[src/rtl/hazard_pkg.sv]
// Shared constants for the hazard tracker: instruction-class T_new/T_use
// values, forward-select encodings and producer stage indices.
package hazard_pkg;

    localparam logic [1:0] TNEW_CALC_R = 2'd1;
    localparam logic [1:0] TNEW_CALC_I = 2'd1;
    localparam logic [1:0] TNEW_LOAD   = 2'd2;
    localparam logic [1:0] TNEW_LINK   = 2'd0;
    localparam logic [1:0] TNEW_MF     = 2'd1;
    localparam logic [1:0] TNEW_MFC0   = 2'd2;

    localparam logic [1:0] TUSE_BRANCH = 2'd0;
    localparam logic [1:0] TUSE_ALU    = 2'd1;
    localparam logic [1:0] TUSE_STORE  = 2'd2;

    localparam int SEL_RF = 0;

    localparam int STG_E = 1;
    localparam int STG_M = 2;
    localparam int STG_W = 3;

endpackage

[src/rtl/hazard_rec_stage.sv]
// One in-flight producer record (valid, addr, tnew) for hazard_tracker.
// Records behind E count their T_new down, saturating at zero.
module hazard_rec_stage
    import hazard_pkg::*;
#(
    parameter int REG_AW = 5,
    parameter int T_W    = 2,
    parameter int STAGE  = STG_E
) (
    input  logic              clk_i,
    input  logic              rst_ni,
    input  logic              flush_i,
    input  logic              valid_i,
    input  logic [REG_AW-1:0] addr_i,
    input  logic [T_W-1:0]    tnew_i,
    output logic              valid_o,
    output logic [REG_AW-1:0] addr_o,
    output logic [T_W-1:0]    tnew_o
);

    logic              valid_q, valid_d;
    logic [REG_AW-1:0] addr_q, addr_d;
    logic [T_W-1:0]    tnew_q, tnew_d;

    always_comb begin
        valid_d = valid_i & ~flush_i;
        addr_d  = addr_i;
        tnew_d  = tnew_i;
        if (STAGE != STG_E && tnew_i != '0) begin
            tnew_d = tnew_i - T_W'(1);
        end
        if (flush_i) begin
            tnew_d = '0;
        end
    end

    always_ff @(posedge clk_i) begin
        if (!rst_ni) begin
            valid_q <= 1'b0;
            addr_q  <= '0;
            tnew_q  <= '0;
        end else begin
            valid_q <= valid_d;
            addr_q  <= addr_d;
            tnew_q  <= tnew_d;
        end
    end

    assign valid_o = valid_q;
    assign addr_o  = addr_q;
    assign tnew_o  = tnew_q;

endmodule

[src/rtl/hazard_tracker.sv]
// Scoreboard hazard/forwarding controller: stall, D/E forward selects and
// an optional MDU busy interlock enabled by defining HAZARD_MDU_EN.
module hazard_tracker
    import hazard_pkg::*;
#(
    parameter int NUM_SRC = 2,
    parameter int REG_AW  = 5,
    parameter int NUM_PST = 3,
    parameter int T_W     = 2,
    parameter int MDU_LAT = 5,
    parameter int SELW    = $clog2(NUM_PST + 1)
) (
    input  logic                      clk,
    input  logic                      reset,
    input  logic                      flush,
    input  logic [NUM_SRC*REG_AW-1:0] d_src_addr,
    input  logic [NUM_SRC*T_W-1:0]    d_src_tuse,
    input  logic [NUM_SRC-1:0]        d_src_valid,
    input  logic [REG_AW-1:0]         d_dst_addr,
    input  logic [T_W-1:0]            d_dst_tnew,
    input  logic                      d_dst_valid,
    input  logic                      d_mdu_start,
    input  logic                      d_mdu_use,
    output logic                      stall,
    output logic [NUM_SRC*SELW-1:0]   fwd_d_sel,
    output logic [NUM_SRC*SELW-1:0]   fwd_e_sel,
    output logic                      mdu_busy
);

    logic              cap_v;
    logic [REG_AW-1:0] cap_a;
    logic [T_W-1:0]    cap_t;

    logic              rec_v [1:NUM_PST];
    logic [REG_AW-1:0] rec_a [1:NUM_PST];
    logic [T_W-1:0]    rec_t [1:NUM_PST];

    logic [NUM_SRC-1:0] esrc_v_q, esrc_v_d;
    logic [REG_AW-1:0]  esrc_a_q [NUM_SRC];
    logic [REG_AW-1:0]  esrc_a_d [NUM_SRC];

    logic stall_data;
    logic stall_mdu;

    // A stalled D instruction enters E as a bubble.
    assign cap_v = d_dst_valid & ~stall;
    assign cap_a = d_dst_addr;
    assign cap_t = stall ? '0 : d_dst_tnew;

    for (genvar i = 1; i <= NUM_PST; i++) begin : g_rec
        logic              in_v;
        logic [REG_AW-1:0] in_a;
        logic [T_W-1:0]    in_t;

        if (i == 1) begin : g_head
            assign in_v = cap_v;
            assign in_a = cap_a;
            assign in_t = cap_t;
        end else begin : g_tail
            assign in_v = rec_v[i-1];
            assign in_a = rec_a[i-1];
            assign in_t = rec_t[i-1];
        end

        hazard_rec_stage #(
            .REG_AW (REG_AW),
            .T_W    (T_W),
            .STAGE  (i)
        ) u_rec (
            .clk_i   (clk),
            .rst_ni  (reset),
            .flush_i (flush),
            .valid_i (in_v),
            .addr_i  (in_a),
            .tnew_i  (in_t),
            .valid_o (rec_v[i]),
            .addr_o  (rec_a[i]),
            .tnew_o  (rec_t[i])
        );
    end

    always_comb begin
        for (int k = 0; k < NUM_SRC; k++) begin
            esrc_v_d[k] = d_src_valid[k] & ~stall & ~flush;
            esrc_a_d[k] = d_src_addr[k*REG_AW +: REG_AW];
        end
    end

    always_ff @(posedge clk) begin
        if (!reset) begin
            esrc_v_q <= '0;
            for (int k = 0; k < NUM_SRC; k++) begin
                esrc_a_q[k] <= '0;
            end
        end else begin
            esrc_v_q <= esrc_v_d;
            for (int k = 0; k < NUM_SRC; k++) begin
                esrc_a_q[k] <= esrc_a_d[k];
            end
        end
    end

    // Searches run oldest to youngest so the youngest match wins.
    always_comb begin
        stall_data = 1'b0;
        fwd_d_sel  = '0;
        fwd_e_sel  = '0;
        for (int k = 0; k < NUM_SRC; k++) begin
            for (int i = NUM_PST; i >= 1; i--) begin
                if (rec_v[i]
                    && rec_a[i] == d_src_addr[k*REG_AW +: REG_AW]
                    && rec_a[i] != '0) begin
                    if (d_src_valid[k]
                        && rec_t[i] > d_src_tuse[k*T_W +: T_W]) begin
                        stall_data = 1'b1;
                    end
                    if (rec_t[i] == '0) begin
                        fwd_d_sel[k*SELW +: SELW] = SELW'(i);
                    end
                end
            end
            for (int i = NUM_PST; i >= 2; i--) begin
                if (esrc_v_q[k] && rec_v[i]
                    && rec_a[i] == esrc_a_q[k]
                    && rec_a[i] != '0
                    && rec_t[i] == '0) begin
                    fwd_e_sel[k*SELW +: SELW] = SELW'(i);
                end
            end
        end
    end

`ifdef HAZARD_MDU_EN
    localparam int MCW = $clog2(MDU_LAT + 1);

    logic [MCW-1:0] mdu_cnt_q, mdu_cnt_d;
    logic           mdu_e_q, mdu_e_d;

    always_comb begin
        mdu_e_d   = d_mdu_start & ~stall & ~flush;
        mdu_cnt_d = mdu_cnt_q;
        if (mdu_cnt_q != '0) begin
            mdu_cnt_d = mdu_cnt_q - MCW'(1);
        end
        if (mdu_e_d) begin
            mdu_cnt_d = MCW'(MDU_LAT);
        end
    end

    // The counter keeps running through flushes: the MDU op is in flight.
    always_ff @(posedge clk) begin
        if (!reset) begin
            mdu_cnt_q <= '0;
            mdu_e_q   <= 1'b0;
        end else begin
            mdu_cnt_q <= mdu_cnt_d;
            mdu_e_q   <= mdu_e_d & ~flush;
        end
    end

    assign stall_mdu = d_mdu_use & ((mdu_cnt_q != '0) | mdu_e_q);
    assign mdu_busy  = (mdu_cnt_q != '0);
`else
    logic unused_mdu;

    assign unused_mdu = d_mdu_start ^ d_mdu_use ^ (MDU_LAT == 0);
    assign stall_mdu  = 1'b0;
    assign mdu_busy   = 1'b0;
`endif

    assign stall = stall_data | stall_mdu;

endmodule
[config.mk]
export PLATFORM = ihp-sg13g2
export DESIGN_NAME = hazard_tracker
export DESIGN_NICKNAME = d
export VERILOG_FILES = /design/src/rtl/hazard_pkg.sv /design/src/rtl/hazard_rec_stage.sv /design/src/rtl/hazard_tracker.sv
export SDC_FILE = /design/constraint.sdc
export NUM_CORES = 1
export LEC_CHECK = 0
export CORE_ASPECT_RATIO = 0.6
export CORE_UTILIZATION = 40
export CTS_CLUSTER_DIAMETER = 150
export DETAILED_ROUTE_END_ITERATION = 16
export DONT_BUFFER_PORTS = 1
export GPL_TIMING_DRIVEN = 1
export PLACE_DENSITY = 0.61
export SETUP_SLACK_MARGIN = 0.05
export SKIP_CTS_REPAIR_TIMING = 1
export SLEW_MARGIN = 20
export SYNTH_ARGS = -nofsm -noshare
export SYNTH_HDL_FRONTEND = slang
export SYNTH_SLANG_ARGS = --single-unit
export TNS_END_PERCENT = 1
[constraint.sdc]
create_clock -name clk -period 1.55 [get_ports clk]
set_input_delay 0.155 -clock clk [delete_from_list [all_inputs] [get_ports clk]]
set_output_delay 0.155 -clock clk [all_outputs]
set_load 0.005 [all_outputs]
==> reports/summary.log <==
qor: worst_setup_path.worst_r2r_path_depth 11
qor: cells_and_area.commonest_non_fill_non_tap_cells_in_the_layout sg13g2_and2_1, sg13g2_tiehi, sg13g2_xor2_1
qor: synthesis.synth-compound-area-share 4.34%
qor: cells_and_area.finalNonFillerCells 314
qor: routing.detail_route.first_pass.iterations 4
qor: routing.route.final.wire_length 8200 um
qor: global_route.number_of_global_route_vias_before_repair 1623
qor: synthesis.synthMuxAreaShare 0%
qor: clock_network.tritoncts_clock_tree built
qor: synthesis.synth_seq_cells 36
qor: worst_setup_path.crit_path_start_kind register
qor: routing.routedLengthmetal2 4050 um
qor: cells_and_area.fillerInstances 501
qor: worst_setup_path.timing.critical_path.max_delay_family buffers and inverters
qor: floorplan.fp.dieArea 17800 um^2
qor: sta.worst-slew-pin-transition 0.318 ns
qor: floorplan.die_w 161 um
qor: floorplan.initial_core_util 42.3%
qor: global_route.gr-total-overflow 0
qor: floorplan.placement_rows 19
qor: run.max_cap_violations 0
qor: global_route.grt_pass1_wl 11000 um
qor: synthesis.post_synthesis_cell_area 3800 um^2
qor: min_path.worstHoldPathType in -> reg
qor: min_path.hold_path.startpoint reset
qor: global_route.number_of_antenna_violations_at_the_first_check_in_global_routing 0
qor: worst_setup_path.type_of_element_capturing_the_critical_path register
qor: sta.timing_max_transition_violations_final 0
qor: routing.metal4WireLength 298 um
qor: cells_and_area.finalCoreUtilization 53.2%
qor: routing.drc_errors 0
qor: worst_setup_path.reg2reg_to g_rec[1].u_rec.valid_o
qor: min_path.hold_depth 1
qor: worst_setup_path.crit_path_max_incr_delay 0.20 ns
qor: sta.slew-limit-headroom 87.3%
qor: floorplan.floorplan.io_pins 39
qor: synthesis.synthXorXnorAreaFrac 19.1%
qor: clock_network.clkTransAtPathRegs 0.04 ns
qor: synthesis.synth_sequential_area_ratio 46.4%
qor: placed_design.dp_hpwl 5720 um
qor: placed_design.dpl_cell_area 4000 um^2
qor: worst_setup_path.rr_startpoint g_rec[1].u_rec.addr_o[0]
qor: sta.finalSetupViolCount 0
qor: pwr.total_leakage_power 289 nW
qor: worst_setup_path.timing.critical_path.fanout_max 6
qor: sta.grt_setup_unrepaired true
qor: clock_network.clockRootBuffer sg13g2_buf_4
qor: global_route.grt_use_total 5.84%
qor: outcome.status completed
qor: cells_and_area.drive_above_1_share 9.55%
qor: worst_setup_path.worstPathBufferInverterCount 6
qor: cells_and_area.nNetsFinal 341
qor: pwr.cellPowerDensity 403 nW/um^2
qor: floorplan.design.core.area 9000 um^2
qor: sta.fin_crit_sh 95.2%
qor: sta.max_freq 678 MHz
qor: routing.detailedRoute.firstIterationViolations 118
qor: placed_design.buffer_ports.inserted 0
qor: synthesis.synth-warning-count 1
qor: synthesis.syn_avg_cell_area 17.1 um^2
qor: placed_design.finalWeightedCongestion 0.473
qor: sta.min_period 1.48 ns
qor: routing.wl_metal3 3850 um
qor: routing.wl_per_cell 26.1 um
qor: sta.fanout_violations 0
qor: worst_setup_path.critical-path-slowest-cell sg13g2_or4_1
qor: clock_network.clkSinkCount 36
qor: sta.finalHoldViolCount 0
qor: worst_setup_path.setup_crit_path_kind reg -> reg
qor: clock_network.clk-insertion-delay-late 0.23 ns
qor: synthesis.synth_cell_types 27
qor: cells_and_area.final_area 4790 um^2
qor: worst_setup_path.cp_cell_sequence or4_1 -> o21ai_1 -> buf_2 -> nor3_2 -> a22oi_1 -> buf_2 -> buf_1 -> buf_1 -> buf_1 -> buf_1 -> and4_1
qor: sta.skew 0.00844 ns
qor: floorplan.tap_cells 0
qor: cells_and_area.antenna_cells 0
qor: routing.via_per_inst 5.57
qor: global_route.grt_start_max_net_pins 27
qor: clock_network.clock_tree.htree_level_count 3
qor: worst_setup_path.setup.worst_path.start g_rec[1].u_rec.addr_o[0]
qor: placed_design.place_inst 254
qor: worst_setup_path.critPathMostFrequentCell sg13g2_buf_1
qor: worst_setup_path.critPathRequiredTime 1.66 ns
qor: clock_network.numCtsBuffers 9
qor: synthesis.synth_comb_area_leader simple AND/OR/NAND/NOR gates
qor: synthesis.synth_simple_gate_area_share 27.1%
qor: min_path.worstHoldEndpoint esrc_a_q[0][8]
qor: cells_and_area.syn_to_final_growth 25.8%
qor: floorplan.die_height 111 um
qor: routing.route.antenna.remaining_nets 0
qor: clock_network.max-clock-path-buffers 2
qor: synthesis.postSynthCellCount 223
qor: routing.detailroute.via_count 1748
qor: worst_setup_path.worst-endpoint-arrival 1.59 ns
qor: worst_setup_path.rrSetupSlack 0.07 ns
qor: pwr.irDropWorstVdd 5850 uV
-- state kept, by name, summed over array words and instances, names as in the netlist --
signal and flops:
g_rec.u_rec.addr_o 15, esrc_a_q 10, g_rec.u_rec.tnew_o 6, g_rec.u_rec.valid_o 3, esrc_v_q 2
-- worst register-to-register path: stages (launching register included) --
cell	delay [ns]
sg13g2_dfrbpq_2	0.19
sg13g2_or4_1	0.20
sg13g2_o21ai_1	0.17
sg13g2_buf_2	0.14
sg13g2_nor3_2	0.04
sg13g2_a22oi_1	0.08
sg13g2_buf_2	0.13
sg13g2_buf_1	0.09
sg13g2_buf_1	0.07
sg13g2_buf_1	0.06
sg13g2_buf_1	0.06
sg13g2_and4_1	0.13
-- logic make-up after synthesis --
family / count (synthesis)
other cells: 2
simple gates: 106
compound gates: 17
buf+inv: 12
flops: 36
xor+xnor: 50
-- stage by stage --
stage	power, mW	hold slack, ns	setup TNS (ns)	setup slack, ns
after global routing	2.01	0.00242	-0.00712	-0.00712
after global placement	1.44	0.245	0	0.209
final	1.93	0.0254	0	0.0746
after detailed placement	1.44	0.246	0	0.177
after CTS	1.89	-0.00717	-0.107	-0.0530
after floorplan	1.43	0.242	0	0.456
-- per-layer routing --
metal / up-vias / track usage, % / part of all wire (%)
Metal1: 916 / - / -
Metal2: 778 / 13.4 / 49
Metal3: 54 / 10.3 / 47
Metal5: - / 0 / 0
Metal4: 0 / 0 / 3.6
-- synth_stat cells --
library cell	number	area (um^2)
sg13g2_o21ai_1	5	45.4
sg13g2_a21oi_1	7	63.5
sg13g2_tielo	1	7.26
sg13g2_nor2_1	3	21.8
sg13g2_a22oi_1	4	43.4
sg13g2_nand3_1	9	81.6
sg13g2_buf_4	1	14.5
sg13g2_nor2b_1	14	127
sg13g2_nor3_1	7	63.5
sg13g2_tiehi	1	7.26
sg13g2_and4_1	9	131
sg13g2_xor2_1	28	406
sg13g2_nand2b_1	5	45.4
sg13g2_or2_1	2	18.1
sg13g2_and3_1	2	25.4
sg13g2_buf_1	5	36.3
sg13g2_and2_1	36	327
sg13g2_buf_2	1	9.07
sg13g2_nand2_1	7	50.8
sg13g2_xnor2_1	22	319
sg13g2_or4_1	2	29.0
sg13g2_dfrbpq_1	36	1760
sg13g2_nand3b_1	1	12.7
sg13g2_buf_8	1	23.6
sg13g2_a21o_1	1	12.7
sg13g2_inv_1	4	21.8
sg13g2_nor4_1	9	98.0
-- layout make-up --
cell class / count / area, um^2 / share of cell area (%)
Timing Repair Buffer: 51 / 610 / 12.7
Clock buffer: 9 / 131 / 2.73
Multi-Input combinational cell: 173 / 1950 / 40.8
Clock inverter: 4 / 21.8 / 0.455
Tie cell: 37 / 269 / 5.61
Sequential cell: 36 / 1780 / 37.3
Inverter: 4 / 21.8 / 0.455
-- where the power goes --
| group | total, mW | switching (mW) | internal, mW |
|---|---|---|---|
| logic | 0.172 | 0.0696 | 0.102 |
| registers | 1.31 | 0.0209 | 1.29 |
| clock network | 0.442 | 0.221 | 0.220 |
| total | 1.93 | 0.312 | 1.62 |
-- how the worst max path moves through the flow --
stage | to | slack [ns] | depth (start not counted)
CTS | stall | -0.05 | 5
floorplan | fwd_e_sel[0] | 0.46 | 5
global route | stall | -0.007 | 6
detailed placement | esrc_v_q[1] | 0.18 | 5
finish | g_rec[1].u_rec.valid_o | 0.07 | 11
global placement | esrc_v_q[1] | 0.21 | 5
Note: power is estimated with default switching activity, not from simulation.
